Note: the PDK is modified. The flow below ran on IHP SG13G2 with a modified .lib file, in which the cells' delays, pin capacitances and power were randomly rescaled. The results are therefore not those of the original IHP SG13G2. The other PDK files (.lef, .gds, wire RC) are unchanged.

[config.mk]
export PLATFORM = ihp-sg13g2
export DESIGN_NAME = dmem_arbiter
export DESIGN_NICKNAME = d
export VERILOG_FILES = /design/src/rtl/dmem_arbiter.sv
export SDC_FILE = /design/constraint.sdc
export NUM_CORES = 1
export LEC_CHECK = 0
export BUFFER_PORTS_ARGS = -buffer_cell sg13g2_buf_2
export CORE_UTILIZATION = 35
export CTS_CLUSTER_DIAMETER = 30
export DETAILED_ROUTE_END_ITERATION = 8
export LIB_FILES = /design/modified/sg13g2_stdcell_typ_1p20V_25C.lib
export PLACE_DENSITY_LB_ADDON = 0.25
export SETUP_SLACK_MARGIN = 0.3
export SLEW_MARGIN = 10
export SYNTH_ARGS = -nofsm -noshare
export SYNTH_HDL_FRONTEND = slang
export SYNTH_SLANG_ARGS = --single-unit
[constraint.sdc]
create_clock -name clk -period 3 [get_ports clk]
set_input_delay 0.6 -clock clk [delete_from_list [all_inputs] [get_ports clk]]
set_output_delay 0.6 -clock clk [all_outputs]
set_load 0.01 [all_outputs]
[src/rtl/dmem_arbiter.sv]
// dmem_arbiter: single-port data-memory arbiter between the load unit and the
// store queue. One access in flight at a time; loads have priority.
// Optional feature macro: ARB_STARVE_EN (bounded store starvation via a
// 3-bit counter of load grants issued while a store waits).
module dmem_arbiter #(
  parameter int ADDR_W     = 16,
  parameter int DATA_W     = 16,
  parameter int STARVE_MAX = 4
) (
  input  logic              clk,
  input  logic              rst,
  input  logic              flsh,
  input  logic              ld_req,
  input  logic [ADDR_W-1:0] ld_addr,
  output logic              ld_grnt,
  output logic              ld_done,
  output logic [DATA_W-1:0] ld_data,
  input  logic              str_req,
  input  logic [ADDR_W-1:0] str_addr,
  input  logic [DATA_W-1:0] str_data,
  output logic              str_grnt,
  output logic              done,
  output logic              mem_en,
  output logic              mem_we,
  output logic [ADDR_W-1:0] mem_addr,
  output logic [DATA_W-1:0] mem_wdata,
  input  logic [DATA_W-1:0] mem_rdata,
  input  logic              mem_rdy
);

  typedef enum logic [1:0] {
    ST_IDLE    = 2'b00,
    ST_LD_BUSY = 2'b01,
    ST_ST_BUSY = 2'b10
  } state_t;

  state_t            r_state;
  logic              r_ld_grnt;
  logic              r_ld_done;
  logic [DATA_W-1:0] r_ld_data;
  logic              r_str_grnt;
  logic              r_done;
  logic              r_mem_en;
  logic              r_mem_we;
  logic [ADDR_W-1:0] r_mem_addr;
  logic [DATA_W-1:0] r_mem_wdata;
  logic              r_squash;

  logic              w_ld_ok;
  logic              w_pick_st;
  logic              w_pick_ld;

`ifdef ARB_STARVE_EN
  localparam logic [2:0] LP_STARVE_MAX = 3'(STARVE_MAX);
  logic [2:0]        r_starve_cnt;
  logic              w_starved;
`endif

  // Arbitration decision for the IDLE state: a flush masks the load request.
  always_comb begin
    w_ld_ok   = ld_req & ~flsh;
`ifdef ARB_STARVE_EN
    w_starved = (r_starve_cnt == LP_STARVE_MAX);
    w_pick_st = str_req & (~w_ld_ok | w_starved);
`else
    w_pick_st = str_req & ~w_ld_ok;
`endif
    w_pick_ld = w_ld_ok & ~w_pick_st;
  end

  // Main FSM: grants, memory port drive, completion pulses and load data.
  always_ff @(posedge clk) begin
    if (rst) begin
      r_state     <= ST_IDLE;
      r_ld_grnt   <= 1'b0;
      r_ld_done   <= 1'b0;
      r_ld_data   <= '0;
      r_str_grnt  <= 1'b0;
      r_done      <= 1'b0;
      r_mem_en    <= 1'b0;
      r_mem_we    <= 1'b0;
      r_mem_addr  <= '0;
      r_mem_wdata <= '0;
      r_squash    <= 1'b0;
    end else begin
      r_ld_grnt  <= 1'b0;
      r_ld_done  <= 1'b0;
      r_str_grnt <= 1'b0;
      r_done     <= 1'b0;
      case (r_state)
        ST_IDLE: begin
          if (w_pick_st) begin
            r_state     <= ST_ST_BUSY;
            r_str_grnt  <= 1'b1;
            r_mem_en    <= 1'b1;
            r_mem_we    <= 1'b1;
            r_mem_addr  <= str_addr;
            r_mem_wdata <= str_data;
          end else if (w_pick_ld) begin
            r_state    <= ST_LD_BUSY;
            r_ld_grnt  <= 1'b1;
            r_mem_en   <= 1'b1;
            r_mem_we   <= 1'b0;
            r_mem_addr <= ld_addr;
            r_squash   <= 1'b0;
          end
        end
        ST_LD_BUSY: begin
          if (mem_rdy) begin
            r_state  <= ST_IDLE;
            r_mem_en <= 1'b0;
            r_mem_we <= 1'b0;
            // A flush anywhere from grant to completion discards the result.
            if (!(r_squash || flsh)) begin
              r_ld_data <= mem_rdata;
              r_ld_done <= 1'b1;
            end
          end else if (flsh) begin
            r_squash <= 1'b1;
          end
        end
        ST_ST_BUSY: begin
          if (mem_rdy) begin
            r_state  <= ST_IDLE;
            r_done   <= 1'b1;
            r_mem_en <= 1'b0;
            r_mem_we <= 1'b0;
          end
        end
        default: begin
          r_state  <= ST_IDLE;
          r_mem_en <= 1'b0;
          r_mem_we <= 1'b0;
        end
      endcase
    end
  end

`ifdef ARB_STARVE_EN
  // Starvation counter: counts load grants taken while a store was waiting.
  always_ff @(posedge clk) begin
    if (rst) begin
      r_starve_cnt <= 3'd0;
    end else if ((r_state == ST_IDLE) && w_pick_st) begin
      r_starve_cnt <= 3'd0;
    end else if ((r_state == ST_IDLE) && w_pick_ld && str_req && (r_starve_cnt != 3'd7)) begin
      r_starve_cnt <= r_starve_cnt + 3'd1;
    end
  end
`endif

  assign ld_grnt   = r_ld_grnt;
  assign ld_done   = r_ld_done;
  assign ld_data   = r_ld_data;
  assign str_grnt  = r_str_grnt;
  assign done      = r_done;
  assign mem_en    = r_mem_en;
  assign mem_we    = r_mem_we;
  assign mem_addr  = r_mem_addr;
  assign mem_wdata = r_mem_wdata;

endmodule

[ihp-sg13g2_excerpts/config.mk]
# Excerpt of ihp-sg13g2/config.mk
# The design's config.mk overrides what is set with ?=.
export DONT_USE_CELLS += \
sg13g2_lgcp_1 \
sg13g2_sighold \
sg13g2_slgcp_1 \
sg13g2_dfrbp_2
export MIN_ROUTING_LAYER    ?= Metal2
export MAX_ROUTING_LAYER    ?= Metal5
[ihp-sg13g2_excerpts/tech.lef]
# Excerpt of ihp-sg13g2/lef/sg13g2_tech.lef
LAYER Metal2
  TYPE ROUTING ;
  DIRECTION VERTICAL ;
  PITCH 0.48 ;
  WIDTH 0.20 ;
END Metal2
LAYER Metal3
  TYPE ROUTING ;
  DIRECTION HORIZONTAL ;
  PITCH 0.42 ;
  WIDTH 0.20 ;
END Metal3
LAYER Metal4
  TYPE ROUTING ;
  DIRECTION VERTICAL ;
  PITCH 0.48 ;
  WIDTH 0.20 ;
END Metal4
LAYER Metal5
  TYPE ROUTING ;
  DIRECTION HORIZONTAL ;
  PITCH 0.42 ;
  WIDTH 0.20 ;
END Metal5
# Excerpt of ihp-sg13g2/lef/sg13g2_stdcell.lef
SITE CoreSite
  CLASS CORE ;
  SIZE 0.48 BY 3.78 ;
END CoreSite
[ihp-sg13g2_excerpts/setRC.tcl]
# Excerpt of ihp-sg13g2/setRC.tcl
# Resistance in kohm and capacitance in pF, per um of wire. Final timing uses extracted values instead.
set_layer_rc -layer Metal2 -resistance 2.53519E-03 -capacitance 1.69121E-04
set_layer_rc -layer Metal3 -resistance 1.54329E-03 -capacitance 1.82832E-04
set_layer_rc -layer Metal4 -resistance 6.31424E-04 -capacitance 1.66454E-04
set_layer_rc -layer Metal5 -resistance 6.84051E-04 -capacitance 8.57431E-05
set_wire_rc -signal -resistance 2.07259E-03 -capacitance 1.73072E-04
set_wire_rc -clock -resistance 2.48603E-03 -capacitance 1.44812E-04
[ihp-sg13g2_excerpts/modified/cells.lib]
/* modified .lib: these are not the original PDK's values */
/* Excerpt of the modified library that the flow read. Cells: for some kinds of gate, the type with
   the most total area after synthesis (run 1). Some cells of the worst setup path after synthesis
   (run 1) are included. Delay tables are given for some arcs of that path, cut to the rows and
   columns near its slews and loads. Where several tables fit an arc's edges, the slowest sets its
   delay; tables that set no delay on this path are left out. The other tables are samples, cut to
   their first index points. Other cells, attributes and tables are omitted. */
/* /design/modified/sg13g2_stdcell_typ_1p20V_25C.lib (modified) */
library (sg13g2_stdcell_typ_1p20V_25C) {
  delay_model : table_lookup;
  capacitive_load_unit (1,pf);
  leakage_power_unit : "1pW";
  time_unit : "1ns";
  voltage_unit : "1V";
  nom_voltage : 1.2;
  power_lut_template (POWER_7x7ds1) {
    variable_1 : input_transition_time;
    variable_2 : total_output_net_capacitance;
  }
  lu_table_template (TIMING_DELAY_7x7ds1) {
    variable_1 : input_net_transition;
    variable_2 : total_output_net_capacitance;
  }
  power_lut_template (passive_POWER_7x1ds1) {
    variable_1 : input_transition_time;
  }
  cell (sg13g2_a21oi_1) {
    area : 9.072;
    cell_leakage_power : 170.571;
    pin (Y) {
      direction : "output";
      function : "!((A1*A2)+B1)";
      timing () {
        related_pin : "A1";
        timing_sense : negative_unate;
        timing_type : combinational;
        cell_rise (TIMING_DELAY_7x7ds1) {
          index_1 ("0.0186, 0.0966");
          index_2 ("0.001, 0.0234, 0.039");
          values ( \
            "0.0389355, 0.148323, 0.223051", \
            "0.0602977, 0.175264, 0.250344" \
          );
        }
      }
    }
    pin (A1) {
      direction : "input";
      capacitance : 0.00331531;
    }
    pin (A2) {
      direction : "input";
      capacitance : 0.00335444;
    }
    pin (B1) {
      direction : "input";
      capacitance : 0.00316612;
    }
  }
  cell (sg13g2_and3_1) {
    area : 12.7008;
    cell_leakage_power : 243.459;
    pin (X) {
      direction : "output";
      function : "(A*B*C)";
      timing () {
        related_pin : "A";
        timing_sense : positive_unate;
        timing_type : combinational;
        cell_rise (TIMING_DELAY_7x7ds1) {
          index_1 ("0.0186, 0.0966");
          index_2 ("0.001, 0.0234");
          values ( \
            "0.0899004, 0.165508", \
            "0.1217, 0.197818" \
          );
        }
      }
    }
    pin (A) {
      direction : "input";
      capacitance : 0.00228215;
    }
    pin (B) {
      direction : "input";
      capacitance : 0.00226297;
    }
    pin (C) {
      direction : "input";
      capacitance : 0.00227023;
    }
  }
  cell (sg13g2_buf_1) {
    area : 7.2576;
    cell_leakage_power : 90.4599;
    pin (X) {
      direction : "output";
      function : "A";
    }
    pin (A) {
      direction : "input";
      capacitance : 0.00228602;
    }
  }
  cell (sg13g2_buf_4) {
    area : 14.5152;
    pin (X) {
      direction : "output";
      function : "A";
      timing () {
        related_pin : "A";
        timing_sense : positive_unate;
        timing_type : combinational;
        cell_rise (TIMING_DELAY_7x7ds1) {
          index_1 ("0.0186, 0.0966");
          index_2 ("0.001, 0.0936");
          values ( \
            "0.094956, 0.196272", \
            "0.150833, 0.253734" \
          );
        }
      }
    }
    pin (A) {
      direction : "input";
      capacitance : 0.00373917;
    }
  }
  cell (sg13g2_buf_8) {
    area : 23.5872;
    pin (X) {
      direction : "output";
      function : "A";
      timing () {
        related_pin : "A";
        timing_sense : positive_unate;
        timing_type : combinational;
        cell_rise (TIMING_DELAY_7x7ds1) {
          index_1 ("0.0186, 0.0966, 0.174");
          index_2 ("0.001, 0.1872");
          values ( \
            "0.0748663, 0.172473", \
            "0.125529, 0.224711", \
            "0.15849, 0.260303" \
          );
        }
        cell_fall (TIMING_DELAY_7x7ds1) {
          index_1 ("0.0186, 0.0966, 0.174");
          index_2 ("0.001, 0.1872, 0.312");
          values ( \
            "0.0844747, 0.172303, 0.220165", \
            "0.134265, 0.223714, 0.271657", \
            "0.167416, 0.259764, 0.307727" \
          );
        }
      }
    }
    pin (A) {
      direction : "input";
      capacitance : 0.00865144;
    }
  }
  cell (sg13g2_dfrbpq_1) {
    area : 48.9888;
    cell_leakage_power : 638.145;
    pin (Q) {
      direction : "output";
      function : "IQ";
      timing () {
        related_pin : "CLK";
        timing_sense : non_unate;
        timing_type : rising_edge;
        cell_rise (TIMING_DELAY_7x7ds1) {
          index_1 ("0.0186, 0.0966, 0.174");
          index_2 ("0.001, 0.0234, 0.039");
          values ( \
            "0.114108, 0.161736, 0.193357", \
            "0.141535, 0.189582, 0.221288", \
            "0.160273, 0.208232, 0.23993" \
          );
        }
      }
    }
    pin (CLK) {
      direction : "input";
      capacitance : 0.00288047;
      internal_power () {
        rise_power (passive_POWER_7x1ds1) {
          index_1 ("0.0186, 0.0966");
          values ( \
            "0.0134771, 0.0130058" \
          );
        }
      }
    }
    pin (D) {
      direction : "input";
      capacitance : 0.0014764;
    }
    pin (RESET_B) {
      direction : "input";
      capacitance : 0.00529013;
    }
    ff (IQ,IQN) {
      clear : "RESET_B'";
      clocked_on : "CLK";
      next_state : "D";
    }
  }
  cell (sg13g2_inv_1) {
    area : 5.4432;
    cell_leakage_power : 78.124;
    pin (Y) {
      direction : "output";
      function : "!(A)";
      timing () {
        related_pin : "A";
        timing_sense : negative_unate;
        timing_type : combinational;
        cell_rise (TIMING_DELAY_7x7ds1) {
          index_1 ("0.0186, 0.0966, 0.174");
          index_2 ("0.001, 0.0234");
          values ( \
            "0.0207703, 0.0857459", \
            "0.0402317, 0.128653", \
            "0.0499539, 0.16264" \
          );
        }
      }
    }
    pin (A) {
      direction : "input";
      capacitance : 0.00226529;
    }
  }
  cell (sg13g2_mux2_1) {
    area : 18.144;
    cell_leakage_power : 209.388;
    pin (X) {
      direction : "output";
      function : "(!S*A0)+(S*A1)";
      timing () {
        related_pin : "S";
        timing_sense : negative_unate;
        timing_type : combinational;
        when : "(A0 * !A1)";
        cell_fall (TIMING_DELAY_7x7ds1) {
          index_1 ("0.0186, 0.0966, 0.174");
          index_2 ("0.001, 0.0234");
          values ( \
            "0.178803, 0.264042", \
            "0.22187, 0.307016", \
            "0.249313, 0.334307" \
          );
        }
      }
      internal_power () {
        related_pin : "S";
        rise_power (POWER_7x7ds1) {
          index_1 ("0.0186, 0.0966");
          index_2 ("0.001, 0.0234");
          values ( \
            "0.00889523, 0.00926822", \
            "0.00880572, 0.0091598" \
          );
        }
      }
    }
    pin (A0) {
      direction : "input";
      capacitance : 0.00244688;
    }
    pin (A1) {
      direction : "input";
      capacitance : 0.00253846;
    }
    pin (S) {
      direction : "input";
      capacitance : 0.00444427;
    }
  }
  cell (sg13g2_nand2b_1) {
    area : 9.072;
    pin (Y) {
      direction : "output";
      function : "!(!A_N*B)";
      timing () {
        related_pin : "A_N";
        timing_sense : positive_unate;
        timing_type : combinational;
        cell_fall (TIMING_DELAY_7x7ds1) {
          index_1 ("0.0186, 0.0966");
          index_2 ("0.001, 0.0234");
          values ( \
            "0.0826984, 0.209466", \
            "0.125213, 0.252763" \
          );
        }
      }
    }
    pin (A_N) {
      direction : "input";
      capacitance : 0.00177132;
    }
    pin (B) {
      direction : "input";
      capacitance : 0.00239004;
    }
  }
  cell (sg13g2_nand3_1) {
    area : 9.072;
    cell_leakage_power : 86.313;
    pin (Y) {
      direction : "output";
      function : "!(A*B*C)";
      timing () {
        related_pin : "B";
        timing_sense : negative_unate;
        timing_type : combinational;
        cell_rise (TIMING_DELAY_7x7ds1) {
          index_1 ("0.0186, 0.0966, 0.174");
          index_2 ("0.001, 0.0234, 0.039");
          values ( \
            "0.0389891, 0.122886, 0.180077", \
            "0.075302, 0.180078, 0.238814", \
            "0.095212, 0.226255, 0.291146" \
          );
        }
      }
    }
    pin (A) {
      direction : "input";
      capacitance : 0.00227502;
    }
    pin (B) {
      direction : "input";
      capacitance : 0.0023775;
    }
    pin (C) {
      direction : "input";
      capacitance : 0.00235354;
    }
  }
  cell (sg13g2_nor2b_1) {
    area : 9.072;
    cell_leakage_power : 160.217;
    pin (Y) {
      direction : "output";
      function : "!(A+!B_N)";
      timing () {
        related_pin : "A";
        timing_sense : negative_unate;
        timing_type : combinational;
        cell_rise (TIMING_DELAY_7x7ds1) {
          index_1 ("0.0186, 0.0966");
          index_2 ("0.001, 0.0234, 0.039");
          values ( \
            "0.0388542, 0.184897, 0.284082", \
            "0.0640795, 0.223696, 0.323007" \
          );
        }
      }
      internal_power () {
        related_pin : "B_N";
        rise_power (POWER_7x7ds1) {
          index_1 ("0.0186, 0.0966, 0.174");
          index_2 ("0.001, 0.0234");
          values ( \
            "0.00641778, 0.0066638", \
            "0.00627124, 0.00658614", \
            "0.00622219, 0.00651142" \
          );
        }
      }
    }
    pin (A) {
      direction : "input";
      capacitance : 0.00339124;
    }
    pin (B_N) {
      direction : "input";
      capacitance : 0.00262848;
    }
  }
  cell (sg13g2_o21ai_1) {
    area : 9.072;
    cell_leakage_power : 134.238;
    pin (Y) {
      direction : "output";
      function : "!((A1+A2)*B1)";
      timing () {
        related_pin : "A1";
        timing_sense : negative_unate;
        timing_type : combinational;
        cell_rise (TIMING_DELAY_7x7ds1) {
          index_1 ("0.0186, 0.0966, 0.174");
          index_2 ("0.001, 0.0234, 0.039");
          values ( \
            "0.0802098, 0.268352, 0.397181", \
            "0.114418, 0.307238, 0.436406", \
            "0.136661, 0.340518, 0.470159" \
          );
        }
      }
    }
    pin (A1) {
      direction : "input";
      capacitance : 0.00266352;
    }
    pin (A2) {
      direction : "input";
      capacitance : 0.00263907;
    }
    pin (B1) {
      direction : "input";
      capacitance : 0.00253561;
    }
  }
  cell (sg13g2_or2_1) {
    area : 9.072;
    cell_leakage_power : 184.981;
    pin (X) {
      direction : "output";
      function : "(A+B)";
      timing () {
        related_pin : "A";
        timing_sense : positive_unate;
        timing_type : combinational;
        cell_rise (TIMING_DELAY_7x7ds1) {
          index_1 ("0.0186, 0.0966, 0.174");
          index_2 ("0.001, 0.0234, 0.039");
          values ( \
            "0.0732767, 0.159043, 0.215506", \
            "0.12159, 0.208036, 0.264568", \
            "0.152746, 0.240323, 0.296802" \
          );
        }
      }
    }
    pin (A) {
      direction : "input";
      capacitance : 0.002765;
    }
    pin (B) {
      direction : "input";
      capacitance : 0.00257277;
    }
  }
  cell (sg13g2_tiehi) {
    area : 7.2576;
    cell_leakage_power : 50.5175;
    pin (L_HI) {
      direction : "output";
      function : "1";
    }
  }
}
# results with the modified .lib
Use of the excerpt's cells after synthesis (run 1).
Instances and area: dfrbpq_1 (count 56, area of all instances 2743.4 um^2); nor2b_1 (count 66, area of all instances 598.8 um^2); mux2_1 (count 32, area of all instances 580.6 um^2); o21ai_1 (count 18, area of all instances 163.3 um^2); buf_1 (count 20, area of all instances 145.2 um^2); buf_8 (count 3, area of all instances 70.8 um^2); a21oi_1 (count 3, area of all instances 27.2 um^2); inv_1 (count 5, area of all instances 27.2 um^2); nand3_1 (count 3, area of all instances 27.2 um^2); or2_1 (count 2, area of all instances 18.1 um^2); buf_4 (count 1, area of all instances 14.5 um^2); and3_1 (count 1, area of all instances 12.7 um^2); nand2b_1 (count 1, area of all instances 9.1 um^2); tiehi (count 1, area of all instances 7.3 um^2); types not in the excerpt (8) (count 78, area of all instances 763.8 um^2); total (count 290, area of all instances 5209.1 um^2).

Slew, load and delay along the worst setup path after synthesis (run 1). OpenSTA, ideal clock, no wires.

Path kind: input-to-reg. Arrival at the input port: 0.6000 ns.

Arc by arc: nand2b_1 (arc A_N -> Y, edges fall -> fall, input slew 0.0000 ns, load 0.0085 pF, arc delay 0.1150 ns); buf_8 (arc A -> X, edges fall -> fall, input slew 0.0829 ns, load 0.0327 pF, arc delay 0.1407 ns); nand3_1 (arc B -> Y, edges fall -> rise, input slew 0.0399 ns, load 0.0039 pF, arc delay 0.0605 ns); buf_4 (arc A -> X, edges rise -> rise, input slew 0.0537 ns, load 0.0402 pF, arc delay 0.1633 ns); buf_8 (arc A -> X, edges rise -> rise, input slew 0.0768 ns, load 0.0438 pF, arc delay 0.1354 ns); mux2_1 (arc S -> X, edges rise -> fall, input slew 0.0501 ns, load 0.0015 pF, arc delay 0.1981 ns).

Arrival time: 1.4130 ns. Data required time: 2.9086 ns. Slack: 1.4956 ns.

# results with the modified .lib
==> results.txt, run 1 <==
The per-instance average area after synthesis came out at 17.96 um^2. The top-area cell type share of the netlist area is 52.66%. The total iterations of the first detailed-routing run is 4. The worst path in the final design needs a cycle of 1631 ps, including I/O delays and setup. The critical path capture point type is a flop. The number of max-capacitance violations reported came out at 0.

The total via count in the routed design came out at 2527. The highest fanout seen on the critical path came out at 8. Once detail routing completed, the nets flagged for antenna violations numbered 0. The CTS sink count came out at 56.

The switching part of the total is 14.81%. The tree is rooted in a sg13g2_buf_4. The hold violation count in the final report came out at 0. The xor and xnor fraction of the mapped netlist area came out at 0%. The total routing resource utilization after global routing came out at 6.518%. The total overflow left after global routing is 0. The cell type contributing the most total cell area after synthesis is sg13g2_dfrbpq_1. Per report_power, the clock group accounts for 17.6% of the total.

The arrival time of the worst setup path came out at 1870 ps. Static timing analysis puts the maximum clock frequency at 0.6133 GHz. The area of the mapped netlist is 0.005209 mm^2. The overall die area is 0.02465 mm^2. Tap insertion was completed with 0 tapcells.

TritonCTS built the clock tree. The final setup violation count came out at 0. In the post-synthesis netlist, the biggest area contributors are sg13g2_dfrbpq_1, sg13g2_nor2b_1, sg13g2_mux2_1. Registers take 0.002743 mm^2. The utilization of the core after routing is 48.09%.

The largest individual stage delay along the critical path comes from the cell sg13g2_nand3_1. The global-route wire length before repair came out at 18.05 mm. The width of the die is 157.0 um. At the end of routability-driven placement, the weighted congestion stood at 0.5224. The number of primary I/O pins is 124. The longest individual stage delay on the worst path came out at 410 ps. The detail-routed net length per standard cell came out at 24.39 um. Clock-pin slew was measured on the worst setup and hold paths at 70 ps. In the routed design, unresolved DRC markers number 0. Row generation in the floorplan step produced 31 rows.

The clock passes through at most 2 buffers. Setup repair after global routing left no endpoint under its margin. The insertion delay of the later-clocked pin in the worst-skew pair came out at 330 ps. The max-fanout violation count was 0. Combinational logic is responsible for 13.2% of the overall power. The initial antenna violation count is 0. The Metal3 layer wire length in the routed design came out at 4.899 mm. In this run the post-CTS setup repair buffer count came out at 0. Clock skew on the completed layout was measured at 5.985 ps.

The complex-gate fraction of the synthesized area is 4.144%. The flow ran to the end, and the final reports show no timing, DRC or antenna violations. The maximum number of pins on one net before global-route repair is 9. The number of fillers in the final layout is 872. The via count of the first global-routing pass came out at 2750. In this run the tightest slew margin relative to its limit is 83.48%. The area added between synthesis and finish is 31.38%.

The cell-internal power is 1.605 mW. Traced cell by cell, the critical path runs through buf_2 > nand2b_1 > nand3_1 > buf_1 > mux2_1. The multi-input gate area in the final layout came out at 0.002165 mm^2.

The worst setup path is launched from an input pin. The warning count from the yosys run is 1. The vertical die dimension came out at 157.0 um. The first routing iteration left 104 violations. For this configuration, the core starts out at a cell density of 36.61%. The required time reported for the critical path endpoint came out at 3240 ps. The worst IR drop on VDD is 3922 uV.

The synthesized instance count came out at 290. The final layout net count is 556. The detailed router put a total of 6.705 mm of wire on Metal2. For this design the static power due to leakage is 441.0 nW. The critical path in this run is classified as in2reg. The amount of wire on Metal4 after detailed routing came out at 199 um. In the final timing run, aggregate negative setup slack is 0 ps. Buffers inserted to repair hold after CTS numbered 0. The number of synthesized register bits came out at 56. The switching power total is 0.2792 mW. The proportion of power drawn by flip-flops and latches is 69.3%. Dividing the detail-routed via count by the number of cells gives 5.221. The number of port buffers came out at 123. The largest family of logic cells by synthesized area is simple AND/OR/NAND/NOR gates. The final max-slew violation count came out at 0. The number of buffers inserted during clock tree synthesis came out at 9. The slew of the pin with the lowest slew margin is 414.2 ps. The simple-gate area share of the yosys netlist is 26.26%. The number of different library cells used by synthesis comes to 22.

The post-detailed-placement half-perimeter wirelength is 9.567 mm. The portion of synthesized area spent on multiplexers is 11.15%. The share of the clock period used by the worst path came out at 54.36%. Sequential cells were found to cover 52.66% of the synthesized design area. The maximum level of the CTS H-tree came out at 3. The worst min-delay path class is reg2reg. The placeable core region is 0.01423 mm^2. The quantity of gates resized following cts is 0. The repair_antennas step left the layout with diodes totalling 0. After detailed routing, the total wire length is 11.80 mm.

In the final layout, the share of cells above drive strength 1 is 27.48%. The power density normalized to cell area is 275.4 mW/mm^2.
-- through the flow --
stage | instance area, um^2 | power, mW | hold WS [ps] | instances | worst slack, ps
floorplan | 5608 | 1.469 | 217.1 | 345 | 1496
global placement | 6713 | 1.577 | 235.5 | 475 | 1010
detailed placement | 6713 | 1.580 | 234.4 | 475 | 963.9
CTS | 6844 | 1.899 | 250.6 | 484 | 1318
global route | 6844 | 1.951 | 280.8 | 484 | 1176
finish | 6844 | 1.885 | 248.5 | 484 | 1369
-- critical path, delay by kind of cell --
family	cells	cell delay [ps]
buffers and inverters	2	430
and+or+nand+nor	2	600
muxes	1	240
-- synthesized netlist by cell type --
cell             instances
sg13g2_nand2b_1          1
sg13g2_and2_1            1
sg13g2_mux2_1           32
sg13g2_o21ai_1          18
sg13g2_a22oi_1           1
sg13g2_a21oi_1           3
sg13g2_buf_8             3
sg13g2_buf_2             4
sg13g2_buf_1            20
sg13g2_nand3_1           3
sg13g2_nor3_1           34
sg13g2_a221oi_1          1
sg13g2_or2_1             2
sg13g2_buf_4             1
sg13g2_inv_1             5
sg13g2_nor2b_1          66
sg13g2_nand2_1           1
sg13g2_nor2_1            4
sg13g2_dfrbpq_1         56
sg13g2_tiehi             1
sg13g2_nor4_1           32
sg13g2_and3_1            1
-- kinds of logic (layout without fill, tap and decap cells) --
logic type      after synthesis  in the layout
compound gates               23             23
buf+inv                      33            172
other cells                   1             56
simple gates                145            145
flops                        56             56
mux                          32             32
-- flip-flops by register name, summed over array words and instances (netlist names) --
| register | count |
|---|---|
| mem_wdata | 16 |
| ld_data | 16 |
| ld_grnt | 1 |
| ld_done | 1 |
| r_state | 2 |
| mem_en | 1 |
| done | 1 |
| r_squash | 1 |
| str_grnt | 1 |
| mem_addr | 16 |
-- area by class of cell --
class,instances,share of cell area [%]
clock buffers,9,1.909
inverters,5,0.3977
multi-input cells,200,31.63
flip-flops and latches,56,40.08
tie cells,56,5.938
repair buffers,158,20.04
-- layout by cell type, fill, tap and decap left out, drive strengths merged --
cell type	n
nor2	4
o21ai	18
nor3	34
nand3	3
nor2b	66
dfrbpq	56
or2	2
tiehi	56
a221oi	1
nand2	1
nor4	32
nand2b	1
inv	5
buf	167
a22oi	1
and2	1
a21oi	3
and3	1
mux2	32
-- power by group through the flow --
stage | Combinational (mW) | Clock, mW | Sequential, mW
after floorplan | 0.133 | 0 | 1.34
after global placement | 0.247 | 0 | 1.33
after detailed placement | 0.249 | 0 | 1.33
after CTS | 0.250 | 0.345 | 1.30
after global routing | 0.271 | 0.373 | 1.31
final | 0.248 | 0.331 | 1.31
-- layer usage --
metal   GRT usage (%)  vias to the layer above  part of all wire (%)
Metal1              -                     1392                     -
Metal2          16.41                     1092                    57
Metal3          10.25                       43                    42
Metal4        0.07418                        0                   1.7
Metal5              0                        -                     0
-- worst paths after layout --
kind	from	endpoint	slack, ps	cells past startpoint
worst max register to register	r_state[1]	mem_wdata[11]	1390	4
worst max-delay path	flsh	mem_wdata[11]	1370	5
worst min register to register	r_squash	r_squash	250	2
worst min-delay path	r_squash	r_squash	250	2
No activity file was read; power rests on OpenSTA's default activity.
==> run 2: changes to the inputs <==
--- a/config.mk
+++ b/config.mk
@@ -5,6 +5,7 @@
 export SDC_FILE = /design/constraint.sdc
 export NUM_CORES = 1
 export LEC_CHECK = 0
+export ABC_AREA = 1
 export BUFFER_PORTS_ARGS = -buffer_cell sg13g2_buf_2
 export CORE_UTILIZATION = 35
 export CTS_CLUSTER_DIAMETER = 30
==> constraint.sdc (replaced) <==
create_clock -name clk -period 1.3 [get_ports clk]
set_input_delay 0.26 -clock clk [delete_from_list [all_inputs] [get_ports clk]]
set_output_delay 0.26 -clock clk [all_outputs]
set_load 0.01 [all_outputs]
# results with the modified .lib
==> run 2 against run 1 <==
Effect of this change: final area is 10% higher; clock skew fell by 2.7 ps; non-clock buffer count is 23 higher; register-to-register slack worse by 1100 ps; largest power group unchanged; highest routed layer unchanged.
==> results.txt, run 2 <==
The flow ran to the end, and the final reports show no timing, DRC or antenna violations. The final max-slew violation count is 0 (unchanged). The synthesized instance count was 372 (+28%). The post-layout total power was 4.539 mW (+140%). The post-layout instance count excluding filler cells came out at 595 (+23%). The via count of the first global-routing pass came out at 3001 (+9.1%). The slew of the pin with the lowest slew margin was 240.3 ps (-173.9 ps).

The worst IR drop on VDD came out at 6820 uV (+74%). The CTS sink count is 56 (unchanged). The insertion delay of the later-clocked pin in the worst-skew pair came out at 330 ps (about the same). The maximum level of the CTS H-tree came out at 3 (unchanged).

The highest fanout seen on the critical path is 6 (-2). The worst clock skew on the final layout is 3.294 ps (-2.691 ps). The row count came out at 32 (+3.2%). The maximum number of pins on one net before global-route repair came to 9 (unchanged).

The max-fanout violation count came out at 0 (unchanged). The number of fillers in the final layout is 957 (+9.7%). The initial antenna violation count is 0 (unchanged). The per-instance average area after synthesis is 14.22 um^2 (-21%). The maximum clock insertion buffer count came out at 2 (unchanged). The total via count in the routed design is 2748 (+8.7%). After synthesis, the most frequently instantiated cells are sg13g2_a21oi_1, sg13g2_inv_1, sg13g2_dfrbpq_1. In the layout the commonest cells are sg13g2_buf_2, sg13g2_a21oi_1, sg13g2_inv_1. The worst register-to-register path begins at r_state[1]. The power density normalized to cell area came out at 601.7 mW/mm^2 (+120%). The type of the worst setup path is reg2reg. The final setup violation count is 0 (unchanged). Derived from the worst setup path, the maximum achievable clock frequency is 1.010 GHz.

The vertical die dimension came to 158.0 um (+0.61%). STA classifies the critical path startpoint as a flop. The number of tap cells added at floorplan is 0 (unchanged).

The total routing resource utilization after global routing came out at 6.657% (+0.14 points). The register-to-register path setup slack is 310 ps (-1080 ps). The critical path capture point type is a flop. The worst hold path belongs to the class in2reg. The initial cell density of the core came out at 35.74% (-0.87 points). The area of the mapped netlist came out at 0.005291 mm^2 (+1.6%). The number of synthesized register bits came out at 56 (unchanged). The sequential share of the synthesized area was 51.85% (-0.81 points). The number of max-capacitance violations reported came out at 0 (unchanged). The number of port buffers is 123 (unchanged).

The global route total overflow came to 0 (unchanged). The total iterations of the first detailed-routing run is 4 (unchanged). The required time reported for the critical path endpoint came out at 1540 ps (-1700 ps). The headroom to the max-slew limit was 90.42% (+6.9 points).

The post-detailed-placement half-perimeter wirelength is 9.704 mm (+1.4%). The biggest area contributor in the post-synthesis netlist is sg13g2_dfrbpq_1. The top-area cell type share of the netlist area came out at 51.85% (-0.81 points). The post-placement worst setup slack is 0.3776 ps (-963.5 ps). The endpoint identified for the worst register-to-register timing path is mem_addr[12].

Setup repair after global routing could not meet its margin everywhere. The final weighted congestion in routability-driven placement is 0.5710 (+9.3%). The share of cells above drive strength 1 came out at 34.79% (+7.3 points). The detail-routed net length per standard cell is 20.50 um (-16%). The start point of the critical path is r_state[1]. The cell sitting at the root of the clock tree is a sg13g2_buf_4. The time the final worst path needs with I/O delays and setup is 990.0 ps. The warning count from the yosys run came out at 1 (unchanged).

The number of hold-repair buffers added at the cts stage is 0 (unchanged). The number of cells after detailed placement came out at 571 (+20%). The TritonCTS clock tree is built. The width of the die was 158.0 um (+0.61%).

The hold violation count in the final report is 0 (unchanged). The detail-routed via count per cell is 4.618 (-12%). The arrival time of the worst setup path came out at 1230 ps (-640 ps). The depth of the worst hold-timing path came out at 2 (unchanged). The overall die area was 0.02495 mm^2 (+1.2%). The number of routed nets with antenna violations was 0 (unchanged). Compared with the post-synthesis result, the final layout area differs by 42.56%. In the finished design, the share of the clock period the worst path needs comes to 76.15%. Leaving out fill and tap cells, the most frequent cell in the layout is sg13g2_buf_2. The worst hold path terminates at mem_wdata[2]. The standby leakage power came to 440.0 nW (-0.23%). The worst-case reg-to-reg path depth came to 7 (+3). Yosys attributes the largest share of cell area to sg13g2_dfrbpq_1, sg13g2_a21oi_1, sg13g2_inv_1.

Among all flip-flop cells after synthesis, the most frequent one is sg13g2_dfrbpq_1. The minimum setup slack in the final design is 310.0 ps (-1059 ps). The placeable core region is 0.01481 mm^2 (+4.0%). The worst hold path begins at rst. The setup TNS after final layout came out at 0 ps (unchanged). The DRC violation count after routing is 0 (unchanged).

The clock input transition at the sequential cells of the worst setup and hold paths came out at 70 ps (about the same). By instance count, the leading cell after synthesis is sg13g2_a21oi_1. The final layout net count is 667 (+20%). The count of inserted antenna diode cells is 0 (unchanged).

The count of routing violations after the opening detailed-route iteration is 119 (+14%). The number of buffers inserted during clock tree synthesis came out at 9 (unchanged). The global-route wire length before repair came out at 18.75 mm (+3.9%).

The utilization of the core after routing is 50.94% (+2.8 points). The total wire length came out at 12.20 mm (+3.3%). The number of primary I/O pins is 124 (unchanged). The number of library cell types mapped by synthesis came out at 19 (-14%).
## run 2: kinds of logic after synthesis
| kind of cell | synth area share (%) |
|---|---|
| other | 0.1372 |
| AND/OR/NAND/NOR | 17.94 |
| buffers and inverters | 11.39 |
| flip-flops | 51.85 |
| AO/OA/AOI/OAI | 18.69 |
## run 2: worst max-delay path by stage
stage / end / slack, ps / cells after the start
finish: mem_addr[12] / 310 / 7
CTS: mem_addr[12] / 290 / 7
floorplan: mem_addr[10] / 300 / 7
detailed placement: ld_data[1] / 0.4 / 5
global route: mem_addr[7] / 230 / 7
global placement: ld_data[12] / 30 / 5
## run 2: critical path: stages, from the launching register on
cell,delay (ps)
sg13g2_dfrbpq_2,170
sg13g2_nor2_2,200
sg13g2_buf_2,200
sg13g2_buf_8,110
sg13g2_a21oi_1,50
sg13g2_inv_1,30
sg13g2_nand2_1,60
sg13g2_nor2_1,80
## run 2: timing repair
| action | CTS | global route |
|---|---|---|
| pin swaps | 3 | 10 |
| gates resized for setup | 11 | 54 |
| endpoints found under the setup margin | 30 | 48 |
| setup buffers | 8 | 7 |
## run 2: power by group
group	internal (mW)	switching [mW]
Combinational	0.449	0.314
Clock	0.397	0.376
Sequential	2.97	0.0340
Total	3.81	0.724
## run 2: routing by layer
metal	GRT usage (%)	vias to the layer above	wire length, um
Metal2	16.33	1142	6651
Metal1	-	1597	-
Metal3	10.88	9	5516
Metal4	0	0	31
Metal5	0	-	0
## run 2: final cells by class
| type | count | area [um^2] | share of cell area (%) |
|---|---|---|---|
| inverters | 77 | 439.1 | 5.822 |
| repair buffers | 181 | 1796 | 23.82 |
| flip-flops and latches | 56 | 2747 | 36.42 |
| clock buffers | 9 | 130.6 | 1.732 |
| tie cells | 56 | 406.4 | 5.389 |
| multi-input cells | 216 | 2023 | 26.82 |
## run 2: metrics by stage
stage          hold WS [ps]  area (um^2)
2_1_floorplan         212.4         5690
3_3_place_gp          221.9         6982
3_5_place_dp          229.8         6982
4_1_cts               86.01         7236
5_1_grt               64.17         7542
6_report              93.04         7542
==> run 3: changes to the inputs <==
--- a/config.mk
+++ b/config.mk
@@ -5,7 +5,7 @@
 export SDC_FILE = /design/constraint.sdc
 export NUM_CORES = 1
 export LEC_CHECK = 0
-export ABC_AREA = 1
+export ABC_AREA = 0
 export BUFFER_PORTS_ARGS = -buffer_cell sg13g2_buf_2
 export CORE_UTILIZATION = 35
 export CTS_CLUSTER_DIAMETER = 30
==> constraint.sdc (replaced) <==
create_clock -name clk -period 0.9 [get_ports clk]
set_input_delay 0.18 -clock clk [delete_from_list [all_inputs] [get_ports clk]]
set_output_delay 0.18 -clock clk [all_outputs]
set_load 0.01 [all_outputs]
# results with the modified .lib
==> run 3 against run 2 <==
Effect of this change: the run now ends with setup timing unresolved; critical path depth down 3; worst hold slack better by 15 ps; global-route usage increased by 0.50 points.
==> results.txt, run 3 (same netlist as run 1, synthesis figures left out) <==
The part of the total power dissipated in the clock network came out at 15.5% (-1.5 points). The slew of the pin with the lowest slew margin was 291.3 ps (+51.01 ps). The final setup violation count was 40 (+40).

The standby leakage power is 375.6 nW (-15%). The row count is 31 (-3.1%). The cell-internal power came out at 6.092 mW (+60%).

The initial antenna violation count came out at 0 (unchanged). TritonCTS built the clock tree. The post-placement worst setup slack is -331.9 ps (-332.3 ps).

The post-detailed-placement half-perimeter wirelength came to 9.816 mm (+1.2%). The critical path capture point type is a flop. The maximum level of the CTS H-tree came out at 3 (unchanged). The top cell types in the final layout, fill and taps aside, are sg13g2_buf_8, sg13g2_buf_2, sg13g2_nor2b_1. The global-route wire length before repair came out at 19.89 mm (+6.1%).

The final max-slew violation count is 0 (unchanged). The required time reported for the critical path endpoint is 1140 ps (-400 ps). The switching power total came to 1.082 mW (+50%).

The time the final worst path needs with I/O delays and setup is 996.1 ps (+6.151 ps). The part of the power in combinational logic came to 22.9% (+6.1 points). The number of buffers inserted during clock tree synthesis came out at 9 (unchanged). The overall die area is 0.02465 mm^2 (-1.2%).

The share of the clock period used by the worst path was 110.7% (+35 points). The post-layout total power is 7.175 mW (+58%). The number of hold-repair buffers added at the cts stage is 0 (unchanged). The total wire length is 13.45 mm (+10%).

Clock tree synthesis selected as its root buffer the cell sg13g2_buf_4. The final layout net count is 627 (-6.0%). The maximum number of pins on one net before global-route repair came out at 9 (unchanged).

The placeable core region came out at 0.01423 mm^2 (-3.9%). The total via count in the routed design came out at 2830 (+3.0%). The number of routed nets with antenna violations is 0 (unchanged).

The final reports fail on setup timing. The width of the die came out at 157.0 um (-0.60%). The DRC violation count after routing was 0 (unchanged). The post-layout instance count excluding filler cells is 555 (-6.7%). The max-fanout violation count came out at 0 (unchanged). The initial cell density of the core came out at 36.61% (+0.87 points). The library cell used most frequently in the layout, excluding fill and tap cells, is sg13g2_buf_8.

The count of inserted antenna diode cells came to 0 (unchanged). The share of cells above drive strength 1 came out at 45.41% (+11 points). The CTS sink count was 56 (unchanged). The run finished, with violations left. The headroom to the max-slew limit is 88.38% (-2.0 points). The detail-routed net length per standard cell is 24.23 um (+18%). The detail-routed via count per cell is 5.099 (+10%). The worst clock skew on the final layout was 8.648 ps (+5.354 ps).

The count of routing violations after the opening detailed-route iteration came out at 158 (+33%). The number of primary I/O pins came to 124 (unchanged). The maximum clock frequency is 1.004 GHz (-0.62%). The number of max-capacitance violations reported is 0 (unchanged). The maximum clock insertion buffer count came out at 2 (unchanged).

The global route total overflow came out at 0 (unchanged). The total iterations of the first detailed-routing run came out at 4 (unchanged). The number of cells after detailed placement came out at 501 (-12%).

The number of tap cells added at floorplan is 0 (unchanged). The total routing resource utilization after global routing is 7.158% (+0.50 points). STA classifies the critical path startpoint as a flop. The number of port buffers came to 123 (unchanged). The final weighted congestion in routability-driven placement came to 0.5112 (-10%). The highest fanout seen on the critical path came to 8 (+2). The worst IR drop on VDD was 11250 uV (+65%).

The area added between synthesis and finish is 74.68%. The via count of the first global-routing pass came to 2946 (-1.8%). The critical path is of the reg2reg type. The power density normalized to cell area came out at 788.5 mW/mm^2 (+31%). The hold violation count in the final report came out at 0 (unchanged). The insertion delay of the later-clocked pin in the worst-skew pair came out at 330 ps (about the same).

The clock input transition at the sequential cells of the worst setup and hold paths is 80 ps (about the same). The minimum setup slack in the final design is -96.11 ps (-406.2 ps). The vertical die dimension is 157.0 um (-0.60%). The proportion of power drawn by flip-flops and latches came out at 61.6% (-4.6 points).

Setup repair after global routing could not meet its margin everywhere. The switching part of the total is 15.08% (-0.86 points). The tightest min-delay check is of the in2reg type. The arrival time of the worst setup path was 1240 ps (about the same).
## run 3: changes by cell type in the layout (fill, tap and decap cells not counted), moves of 29 or more
cell and change:
sg13g2_buf_2 -59, sg13g2_buf_1 +34, sg13g2_mux2_1 +32, sg13g2_nor2b_1 +63, sg13g2_dfrbpq_1 -45, sg13g2_nand2b_1 -31, sg13g2_a21oi_1 -85, sg13g2_dfrbpq_2 +45
sg13g2_inv_1 -65, sg13g2_nor3_1 +29, sg13g2_buf_8 +66
## run 3: per-layer routing
| metal | global-route usage [%] | routed length [um] |
|---|---|---|
| Metal2 | 19.58 | 8116 |
| Metal3 | 10.04 | 4960 |
| Metal4 | 0.09273 | 369 |
| Metal5 | 0 | 0 |
## run 3: what timing repair did
item,CTS,global route
setup buffers,31,14
resized for setup,115,37
pin swaps,6,6
endpoints found under the setup margin,108,110
## run 3: area by class of cell
| cell class | count | area, um^2 |
|---|---|---|
| Timing Repair Buffer | 229 | 3290 |
| Tie cell | 56 | 406.4 |
| Fill cell | 697 | 5131 |
| Multi-Input combinational cell | 200 | 2413 |
| Clock buffer | 9 | 130.6 |
| Inverter | 5 | 30.84 |
| Sequential cell | 56 | 2829 |
## run 3: final timing paths
path | depth (start not counted) | endpoint | startpoint | slack, ps
setup / recovery | 4 | mem_addr[3] | r_state[1] | -100
hold reg to reg | 2 | r_squash | r_squash | 250
setup reg to reg | 4 | mem_addr[3] | r_state[1] | -100
hold / removal | 3 | r_squash | flsh | 110
## run 3: critical path, stage by stage (launching register included)
cell and delay (ps):
sg13g2_dfrbpq_2 170, sg13g2_or2_2 270, sg13g2_buf_8 180, sg13g2_nor3_1 200
sg13g2_nor4_2 110
## run 3: through the flow
| stage | cell area, um^2 | utilization, % | hold slack (ps) | setup TNS (ps) |
|---|---|---|---|---|
| floorplan | 5975 | - | 217.1 | -2861 |
| global placement | 7354 | 51.68 | 231.0 | -8032 |
| detailed placement | 7361 | 51.73 | 236.0 | -9652 |
| CTS | 8653 | 60.81 | 96.07 | -1143 |
| global route | 9099 | 63.94 | 97.50 | -4042 |
| finish | 9099 | 63.94 | 107.8 | -1605 |
## run 3: power by group through the flow
| stage | Clock (mW) | Combinational, mW | Sequential, mW |
|---|---|---|---|
| floorplan | 0 | 0.598 | 4.45 |
| global placement | 0 | 1.04 | 4.43 |
| detailed placement | 0 | 1.05 | 4.44 |
| CTS | 1.15 | 1.43 | 4.41 |
| global route | 1.25 | 1.73 | 4.42 |
| finish | 1.11 | 1.64 | 4.42 |
